<file path="src/rtl/riscv_pkg.sv">
// riscv_pkg: RV32I class and ALU-op codes, opcodes and instruction field positions,
// shared by the instruction decoder and inst_encoder.
package riscv_pkg;

    typedef enum logic [3:0] {
        CLS_R      = 4'd0,
        CLS_IALU   = 4'd1,
        CLS_LOAD   = 4'd2,
        CLS_STORE  = 4'd3,
        CLS_LUI    = 4'd4,
        CLS_AUIPC  = 4'd5,
        CLS_BRANCH = 4'd6,
        CLS_JAL    = 4'd7,
        CLS_JALR   = 4'd8
    } inst_class_e;

    typedef enum logic [4:0] {
        ALU_ADD  = 5'd0,
        ALU_SUB  = 5'd1,
        ALU_SLL  = 5'd2,
        ALU_SLT  = 5'd3,
        ALU_SLTU = 5'd4,
        ALU_XOR  = 5'd5,
        ALU_SRL  = 5'd6,
        ALU_SRA  = 5'd7,
        ALU_OR   = 5'd8,
        ALU_AND  = 5'd9,
        ALU_LUI  = 5'd10
    } alu_op_e;

    localparam logic [6:0] OPC_OP     = 7'b0110011;
    localparam logic [6:0] OPC_OP_IMM = 7'b0010011;
    localparam logic [6:0] OPC_LOAD   = 7'b0000011;
    localparam logic [6:0] OPC_STORE  = 7'b0100011;
    localparam logic [6:0] OPC_LUI    = 7'b0110111;
    localparam logic [6:0] OPC_AUIPC  = 7'b0010111;
    localparam logic [6:0] OPC_BRANCH = 7'b1100011;
    localparam logic [6:0] OPC_JAL    = 7'b1101111;
    localparam logic [6:0] OPC_JALR   = 7'b1100111;

    localparam logic [6:0] FUNCT7_BASE = 7'b0000000;
    localparam logic [6:0] FUNCT7_ALT  = 7'b0100000;

    localparam int RD_LSB  = 7;
    localparam int F3_LSB  = 12;
    localparam int RS1_LSB = 15;
    localparam int RS2_LSB = 20;
    localparam int F7_LSB  = 25;

    function automatic logic [2:0] alu_funct3(input logic [4:0] op);
        logic [2:0] f3;
        case (op)
            ALU_SLL:          f3 = 3'b001;
            ALU_SLT:          f3 = 3'b010;
            ALU_SLTU:         f3 = 3'b011;
            ALU_XOR:          f3 = 3'b100;
            ALU_SRL, ALU_SRA: f3 = 3'b101;
            ALU_OR:           f3 = 3'b110;
            ALU_AND:          f3 = 3'b111;
            default:          f3 = 3'b000;
        endcase
        return f3;
    endfunction

    function automatic logic alu_is_shift(input logic [4:0] op);
        return (op == ALU_SLL) || (op == ALU_SRL) || (op == ALU_SRA);
    endfunction

    function automatic logic alu_uses_alt(input logic [4:0] op);
        return (op == ALU_SUB) || (op == ALU_SRA);
    endfunction

    // Every RV32I format is the R layout with its slots refilled by scrambled immediates.
    function automatic logic [31:0] pack_fields(input logic [6:0] f7, input logic [4:0] rs2,
                                                input logic [4:0] rs1, input logic [2:0] f3,
                                                input logic [4:0] rd, input logic [6:0] opc);
        logic [31:0] w;
        w = 32'(opc);
        w[RD_LSB  +: 5] = rd;
        w[F3_LSB  +: 3] = f3;
        w[RS1_LSB +: 5] = rs1;
        w[RS2_LSB +: 5] = rs2;
        w[F7_LSB  +: 7] = f7;
        return w;
    endfunction

endpackage

</file>
<file path="src/rtl/inst_packer.sv">
// inst_packer: combinational RV32I field packing for one encode request; out-of-range
// fields are truncated here, legality is judged by the caller.
module inst_packer
    import riscv_pkg::*;
(
    input  logic [3:0]  cls,
    input  logic [4:0]  alu_op,
    input  logic [2:0]  funct3,
    input  logic [4:0]  rd,
    input  logic [4:0]  rs1,
    input  logic [4:0]  rs2,
    input  logic [31:0] imm,
    output logic [31:0] word
);

    logic [2:0]  alu_f3;
    logic [6:0]  alu_f7;
    logic [6:0]  b_hi;
    logic [4:0]  b_lo;
    logic [19:0] j_imm;

    always_comb begin
        alu_f3 = alu_funct3(alu_op);
        alu_f7 = alu_uses_alt(alu_op) ? FUNCT7_ALT : FUNCT7_BASE;
        b_hi   = {imm[12], imm[10:5]};
        b_lo   = {imm[4:1], imm[11]};
        j_imm  = {imm[20], imm[10:1], imm[11], imm[19:12]};
        word   = '0;
        case (cls)
            CLS_R:      word = pack_fields(alu_f7, rs2, rs1, alu_f3, rd, OPC_OP);
            CLS_IALU: begin
                if (alu_is_shift(alu_op))
                    word = pack_fields(alu_f7, imm[4:0], rs1, alu_f3, rd, OPC_OP_IMM);
                else
                    word = pack_fields(imm[11:5], imm[4:0], rs1, alu_f3, rd, OPC_OP_IMM);
            end
            CLS_LOAD:   word = pack_fields(imm[11:5], imm[4:0], rs1, funct3, rd, OPC_LOAD);
            CLS_JALR:   word = pack_fields(imm[11:5], imm[4:0], rs1, 3'b000, rd, OPC_JALR);
            CLS_STORE:  word = pack_fields(imm[11:5], rs2, rs1, funct3, imm[4:0], OPC_STORE);
            CLS_BRANCH: word = pack_fields(b_hi, rs2, rs1, funct3, b_lo, OPC_BRANCH);
            CLS_LUI:    word = pack_fields(imm[31:25], imm[24:20], imm[19:15], imm[14:12], rd, OPC_LUI);
            CLS_AUIPC:  word = pack_fields(imm[31:25], imm[24:20], imm[19:15], imm[14:12], rd, OPC_AUIPC);
            CLS_JAL:    word = pack_fields(j_imm[19:13], j_imm[12:8], j_imm[7:3], j_imm[2:0], rd, OPC_JAL);
            default:    word = '0;
        endcase
    end

endmodule

</file>
<file path="src/rtl/inst_encoder.sv">
// inst_encoder: accepts RV32I encode requests and writes each word to successive
// instruction-memory addresses. Define ENC_ILLEGAL_CHECK_EN to reject illegal requests with err.
//
// state    | meaning
// ST_IDLE  | req_ready high, waiting for a request
// ST_WRITE | encoded word on mem_*, held until mem_ready
module inst_encoder
    import riscv_pkg::*;
#(
    parameter logic [31:0] BASE_ADDR = 32'h0000_0000,
    parameter int          DEPTH     = 256
) (
    input  logic        clk,
    input  logic        rst_n,
    input  logic        req_valid,
    output logic        req_ready,
    input  logic [3:0]  req_class,
    input  logic [4:0]  req_alu_op,
    input  logic [2:0]  req_funct3,
    input  logic [4:0]  req_rd,
    input  logic [4:0]  req_rs1,
    input  logic [4:0]  req_rs2,
    input  logic [31:0] req_imm,
    output logic        mem_we,
    output logic [31:0] mem_addr,
    output logic [31:0] mem_wdata,
    input  logic        mem_ready,
    output logic [15:0] inst_count,
    output logic        wrapped,
    output logic        err
);

    localparam int AW = $clog2(DEPTH);

    typedef enum logic {ST_IDLE, ST_WRITE} state_e;

    state_e        state_q, state_d;
    logic          live_q;
    logic [AW-1:0] idx_q;
    logic [15:0]   count_q;
    logic          wrapped_q;
    logic [31:0]   word;
    logic          accept;
    logic          illegal;
    logic          done;

    inst_packer u_packer (
        .cls    (req_class),
        .alu_op (req_alu_op),
        .funct3 (req_funct3),
        .rd     (req_rd),
        .rs1    (req_rs1),
        .rs2    (req_rs2),
        .imm    (req_imm),
        .word   (word)
    );

    // live_q keeps req_ready low until the first edge after reset release.
    assign req_ready  = live_q && (state_q == ST_IDLE);
    assign accept     = req_valid && req_ready;
    assign done       = (state_q == ST_WRITE) && mem_ready;
    assign mem_we     = (state_q == ST_WRITE);
    assign mem_addr   = BASE_ADDR + (32'(idx_q) << 2);
    assign inst_count = count_q;
    assign wrapped    = wrapped_q;

    always_comb begin
        state_d = state_q;
        case (state_q)
            ST_IDLE:  if (accept && !illegal) state_d = ST_WRITE;
            ST_WRITE: if (mem_ready) state_d = ST_IDLE;
            default:  state_d = ST_IDLE;
        endcase
    end

    always_ff @(posedge clk or negedge rst_n) begin
        if (!rst_n) begin
            state_q <= ST_IDLE;
            live_q  <= 1'b0;
        end else begin
            state_q <= state_d;
            live_q  <= 1'b1;
        end
    end

    always_ff @(posedge clk or negedge rst_n) begin
        if (!rst_n) begin
            mem_wdata <= '0;
        end else if (accept && !illegal) begin
            mem_wdata <= word;
        end
    end

    // DEPTH is a power of two, so the index wraps back to BASE_ADDR on its own.
    always_ff @(posedge clk or negedge rst_n) begin
        if (!rst_n) begin
            idx_q     <= '0;
            count_q   <= '0;
            wrapped_q <= 1'b0;
        end else if (done) begin
            idx_q <= idx_q + AW'(1);
            if (count_q != 16'hFFFF)
                count_q <= count_q + 16'd1;
            if (idx_q == {AW{1'b1}})
                wrapped_q <= 1'b1;
        end
    end

`ifdef ENC_ILLEGAL_CHECK_EN
    logic signed [31:0] simm;
    logic               fits_i;
    logic               fits_b;
    logic               fits_j;
    logic               err_q;

    assign simm   = req_imm;
    assign fits_i = (simm >= -32'sd2048) && (simm <= 32'sd2047);
    assign fits_b = (simm >= -32'sd4096) && (simm <= 32'sd4095) && !req_imm[0];
    assign fits_j = (simm >= -32'sd1048576) && (simm <= 32'sd1048575) && !req_imm[0];

    always_comb begin
        illegal = 1'b0;
        case (req_class)
            CLS_R:      illegal = (req_alu_op == ALU_LUI);
            CLS_IALU: begin
                if (alu_is_shift(req_alu_op))
                    illegal = (req_imm[31:5] != '0);
                else
                    illegal = !fits_i || (req_alu_op == ALU_SUB) || (req_alu_op == ALU_LUI);
            end
            CLS_LOAD:   illegal = !fits_i || (req_funct3 == 3'b011) || (req_funct3[2:1] == 2'b11);
            CLS_STORE:  illegal = !fits_i || (req_funct3 > 3'b010);
            CLS_BRANCH: illegal = !fits_b || (req_funct3[2:1] == 2'b01);
            CLS_JAL:    illegal = !fits_j;
            CLS_JALR:   illegal = !fits_i;
            CLS_LUI, CLS_AUIPC: illegal = 1'b0;
            default:    illegal = 1'b1;
        endcase
    end

    always_ff @(posedge clk or negedge rst_n) begin
        if (!rst_n)
            err_q <= 1'b0;
        else
            err_q <= accept && illegal;
    end

    assign err = err_q;
`else
    assign illegal = 1'b0;
    assign err     = 1'b0;
`endif

endmodule

</file>
<file path="config.mk">
export PLATFORM = asap7
export DESIGN_NAME = inst_encoder
export DESIGN_NICKNAME = d
export VERILOG_FILES = /design/src/rtl/riscv_pkg.sv /design/src/rtl/inst_packer.sv /design/src/rtl/inst_encoder.sv
export SDC_FILE = /design/constraint.sdc
export NUM_CORES = 1
export LEC_CHECK = 0
export BUFFER_PORTS_ARGS = -buffer_cell BUFx2_ASAP7_75t_R
export CELL_PAD_IN_SITES_DETAIL_PLACEMENT = 1
export CELL_PAD_IN_SITES_GLOBAL_PLACEMENT = 2
export CORE_ASPECT_RATIO = 0.5
export CORE_UTILIZATION = 34
export CORNER = TC
export DETAILED_ROUTE_END_ITERATION = 10
export PLACE_DENSITY_LB_ADDON = 0.1
export SLEW_MARGIN = 5
export SYNTH_ARGS = -nofsm -noshare
export SYNTH_HDL_FRONTEND = slang
export SYNTH_SLANG_ARGS = --single-unit
</file>
<file path="constraint.sdc">
# times in ps, capacitances in fF
create_clock -name clk -period 520 [get_ports clk]
set_input_delay 78 -clock clk [delete_from_list [all_inputs] [get_ports clk]]
set_output_delay 78 -clock clk [all_outputs]
set_load 5 [all_outputs]
</file>
# Yosys cells after proc, flatten, opt, wreduce, memory -nomap -nowiden
# Memory sizes are Yosys's and may differ from the RTL's.
# Cells that the tools add are included.
totals:
  reg_bits: 59
  rom_bits: 48
  inputBits: 63
  output_inout_bits: 84
  elab_cells: 40
  mem_count: 1
memory_table:
  columns: ["memory", "depth", "width", "rd", "rd_clocked_by_memory_dff", "wr", "line_no", "source"]
  rows:
  - ["(no name shown)", 16, 3, 1, 0, 0, "riscv_pkg.sv:52", "case (op)"]
op_classes:
  addsub: 2
  n_eq_ne: 14
  muxes: 7
  bitwise_logic: 1
  reduce_logical: 9
op_table:
  columns: ["cell", "count"]
  rows:
  - ["32-bit case mux with 9 select lines", 1]
  - ["32-bit two-way mux", 1]
  - ["16-bit by 1-bit adder with 16-bit output, second input constant", 1]
  - ["4-bit by 3-bit == test with 1-bit output, second input constant", 4]
  - ["16-bit inequality test, second input constant", 1]
  - ["5-bit by 3-bit == test with 1-bit output, second input constant", 2]
  - ["8-bit by 1-bit adder with 8-bit output, second input constant", 1]
  - ["4-bit by 2-bit == test with 1-bit output, second input constant", 2]
  - ["8-bit == test, second input constant", 1]
  - ["6-bit two-way mux", 1]
  - ["5-bit by 1-bit == test with 1-bit output, second input constant", 1]
  - ["5-bit by 2-bit == test with 1-bit output, second input constant", 1]
  - ["4-bit by 1-bit == test with 1-bit output, second input constant", 1]
  - ["4-bit == test, second input constant", 1]
  - ["4-bit zero test", 1]
  - ["2-bit AND reduction", 2]
  - ["1-bit logical AND", 3]
  - ["1-bit logical OR", 3]
  - ["3-bit two-way mux", 1]
  - ["1-bit two-way mux", 2]
  - ["1-bit case mux with 2 select lines", 1]
  - ["1-bit inverter", 1]

# Longest topological paths before layout
logic_depth:
  word_depth: 5
  mapped_depth: 7
  depth_no_buf: 5

# Modules after synthesis
# Synthesis repeated with hierarchy kept, for this count alone.
hier_totals:
  hier_cells: 395
  area_unflattened_um2: 52.459
modules_own_cells:
  columns: ["mod", "instances", "cells_each", "area_per_inst_um2", "seq_area_each_um2"]
  rows:
  - ["inst_encoder", 1, 284, 40.766, 22.366]
  - ["inst_packer", 1, 111, 11.693, 0.000]

# Worst setup path before layout
# OpenSTA, ideal clock, no wires.
synth_path:
  kind: "register to register"
  from: "register count_q[3] (netlist: inst_count[3])"
  to: "register count_q[15] (netlist: inst_count[15])"
  setup_time_ps: 27.9
  arrival_time_ps: 263.2
  required_ps: 492.1
  setup_slack_ps: 228.9
  stages_incl_launch_ff: 6
  path_buffers: 0
  synth_period_minus_slack_ps: 291.1
  cell_sequence: "DFFASRHQNx1 OR3x1 OR4x1 OR4x2 OR3x2 OAI21x1"
synth_between:
  elab_chain_cells: 2
  word_cells_on_any_way: 3
  cone_classes: "1 x add/sub; 1 x eq/ne; 1 x reduce/logical"
synth_lines:
  columns: ["item", "line_no", "source"]
  rows:
  - ["start, declared", "inst_encoder.sv:40", "logic [15:0] count_q;"]
  - ["start signal, assigned", "inst_encoder.sv:103", "count_q <= count_q + 16'd1;"]
  - ["parallel branches: the longest is 2 deep, another holds 16-bit by 1-bit adder with 16-bit output", null, null]
# Parallel ways; which one is timed is not known.
# A chain may end at the register's enable or synchronous reset.

# Final worst setup path
layout_path:
  from: "register state_q (netlist: mem_we)"
  to: "register mem_wdata[19]"
layout_between:
  elab_chain_cells: 3
layout_lines:
  columns: ["item", "line_no", "source"]
  rows:
  - ["start, declared", "inst_encoder.sv:37", "state_e state_q, state_d;"]
  - ["start signal, assigned", "inst_encoder.sv:81", "state_q <= state_d;"]
  - ["1-bit inverter", "inst_encoder.sv:59", "assign req_ready = live_q && (state_q == ST_IDLE);"]
  - ["1-bit logical AND", "inst_encoder.sv:59", null]
  - ["1-bit logical AND", "inst_encoder.sv:60", "assign accept = req_valid && req_ready;"]
  - ["end signal, assigned", "inst_encoder.sv:90", "mem_wdata <= word;"]
  - ["end, declared", "inst_encoder.sv:26", "output logic [31:0] mem_wdata,"]
# Every way passes these cells.

==> results.md <==
* Final sum of negative setup slack at 0 ps
* Data required time of the worst path at approximately 560 ps
* Worst Tran Pin Value at 208 ps
* Post-synth cell types at 33
* Number of nets at the end of the flow at slightly above 600
* Arr. time, crit path at 379 ps
* Max-capacitance violation count at 0
* Ordered list of cells on the worst path: INVx1 > OR3x1 > BUFx3 > AO221x1 > OA21x2
* Count of clock tree sinks at 58
* Die Y-Extent at about 11 um
* Final Hold Vio Count at 0
* Clock skew after layout at 4.15 ps
* Cell family contributing the most delay on the critical path: simple AND/OR/NAND/NOR gates
* Power consumption at just over 0.5 mW
* Sequential element share of the synthesized area at 0.439
* First-pass GRT wire length at 1.86 mm
* Inserted Clock Buffers at 9
* TritonRoute pass-1 iters at 3
* Routed wire length per instance at 1.97 um
* Routability-driven placement congestion ratio at approximately 0.53
* Max stage delay on crit path at 99 ps
* Final Setup Violations at 0
* Combinational family with the most area after synthesis: compound AO/OA/AOI/OAI gates
* Synth Cell Area at between 50 and 60 um^2
* Crit Path Class: register to register
* Routed wire length at about 1.2 mm
* Clock transition at the register clock pins on the worst setup and hold paths after CTS at 21 ps
* Max_slew headroom at 0.350
* Number of inserted filler cells in the final layout at ~990
* Setup slack of the most critical reg-to-reg path at between 150 and 200 ps
* Unrepaired setup endpoints after global routing: no
* Kind of start point of the critical path: register
* Number of standard-cell rows in the floorplan at 31
* Worst Setup End Kind: register
* Via density per instance at 6.38
* Ys flop type: DFFASRHQNx1
* Cells taking the most area after synthesis: DFFASRHQNx1, BUFx2, INVx1, AO221x1, OA21x2
* Area of the placeable core at about 140 um^2
* Placed instance area at ~61 um^2
* Status: complete, no violations
* Most common library cells after synthesis: INVx1, DFFASRHQNx1, BUFx2
* Crit path time final at 336 ps
* Buf+Inv Stages, Crit Path at 2
* Hold buffers post-CTS at 0
* Total via count after detailed routing at 3888
* Worst skew pair latency at just over 60 ps
* Number of DRC markers after the initial detailed-route iteration at between 100 and 150
* Total routing usage reported by global routing at 0.0731
* Worst Hold Slack at ~21 ps
* Min-Delay Path Class: input pin to asynchronous set/reset pin
* Power density over the cells at 8220 nW/um^2
* Buffer type at the clock tree root: BUFx4
* Peak Freq at slightly below 3000 MHz
* Max clock buf depth at 2
* Total leakage power at 41.6 nW
* Portion of the clock cycle consumed by the worst path in the final layout at 0.646
* Die outline area at just over 200 um^2
* Master of the slowest instance on the critical path: OR3x1
* M3 WL at about 530 um
* Final instance area at about 63 um^2
* Area growth, synth to finish at 26.2%
* Starting Density at 0.350
* Asr flop ratio synth at 1.00
* CTS tree: built
* Fraction of the mapped netlist area in simple logic gates at 0.168
* H-tree Lvls at 3
* Mapped Cells at 368
* Number of inserted diodes at 0
* Maximum number of pins on one net before global-route repair at 42
* Post-synthesis area per instance at roughly 0.14 um^2
* M4 layer wire length in the routed design at between 90 and 100 um
* Complex-gate fraction of the synthesized area at 0.219
* Die X at about 19 um
* Worst-path maximum fanout at 25
* Final number of max-transition violations at 0
* VDD IR-drop max at ~0.0015 V
* Number of global-route vias before repair at ~3.9k
* Top cell type's share of synthesized area at 0.439
* Global route total overflow at 0
* Share of cells above drive strength 1 at 0.393
* Most repeated cell in the gate-level netlist after synthesis: INVx1
* Library cell with the largest summed area after synthesis: DFFASRHQNx1
* Number of top-level pins at between 100 and 150
* Wl on M2 at 476 um
* Ys Warns at 1
* Count of buffers from port buffering at about 120
* DRC errors left at 0
* Post-synthesis share of cell area spent on full adders, half adders and majority gates at 0
* Post-CTS Setup Inserts at 0
* XOR/XNOR Fraction of Synth Area at 0.0515
* Remaining number of nets flagged by the antenna check after routing at 0
* Register bit total from synthesis at 58
* # resized after CTS at 0
* DPL Wire Length at about 960 um
==> per-stage QoR <==
step	util	setup WS [ps]	std cells
after floorplan	-	229	450
after global placement	0.429	191	593
after detailed placement	0.429	186	593
after CTS	0.441	184	609
after global routing	0.441	167	609
final	0.441	184	609
==> worst reg2reg max path, stage delays in order, from the launching register on <==
cell and delay [ps]:
DFFASRHQNx1 74, INVx1 35, OR3x1 99, BUFx3 63, AO221x1 26, OA21x2 22
==> per-layer routing <==
metal / GRT usage / share of wire / vias up
M2: 0.155 / 0.40 / 2095
M1: - / - / 1490
M6: 0 / 0 / 0
M7: 0 / 0 / -
M4: 0.0352 / 0.082 / 94
M3: 0.134 / 0.44 / 207
M5: 0.0372 / 0.080 / 2
==> cell usage in the layout, fill, tap and decap left out, types with 10 or more instances in the layout <==
cell           n
DFFASRHQNx1   58
AND2x2        16
BUFx2        122
AO221x1       18
OA21x2        23
OR3x1         22
NAND2x1       10
TIEHIx1       59
INVx1         68
XNOR2x2       14
TIELOx1       25
AO21x1        13
==> final cells by class <==
type                       count  area, um^2  share of cell area
sequential                    58        22.0               0.348
multi-input combinational    198        22.0               0.348
timing repair buffer         123        9.00               0.142
tie                           84        3.67              0.0581
inverter                      68        2.97              0.0470
tap                           62        1.81              0.0286
clock buffer                  13        1.57              0.0249
clock inverter                 3       0.233             0.00369
==> path summary, 6_finish.rpt <==
path | end | cells past startpoint | from
max | mem_wdata[19] | 5 | mem_we
min | inst_count[9] | 1 | rst_n
max reg2reg | mem_wdata[19] | 5 | mem_we
min reg2reg | wrapped | 1 | wrapped
max in group asynchronous | mem_wdata[6] | 2 | rst_n
min in group clk | mem_wdata[27] | 2 | req_imm[27]
==> sequential cells by signal, indices dropped and copies added (netlist names) <==
signal      flops
mem_wdata      31
inst_count     16
idx_q           8
live_q          1
mem_we          1
wrapped         1
==> power breakdown <==
| part | switching, mW | internal, mW | leakage [nW] |
|---|---|---|---|
| combinational | 0.133 | 0.0896 | 29.0 |
| clock | 0.0501 | 0.0576 | 2.25 |
| sequential | 0.0261 | 0.164 | 10.3 |
==> logic make-up (layout without fill, tap and decap cells) <==
kind of cell / after synthesis / in the layout
AO/OA/AOI/OAI: 91 / 91
AND/OR/NAND/NOR: 91 / 91
XOR/XNOR: 16 / 16
flip-flops: 58 / 58
other: 2 / 84
buffers and inverters: 110 / 207
No activity file was read; power rests on OpenSTA's default activity.
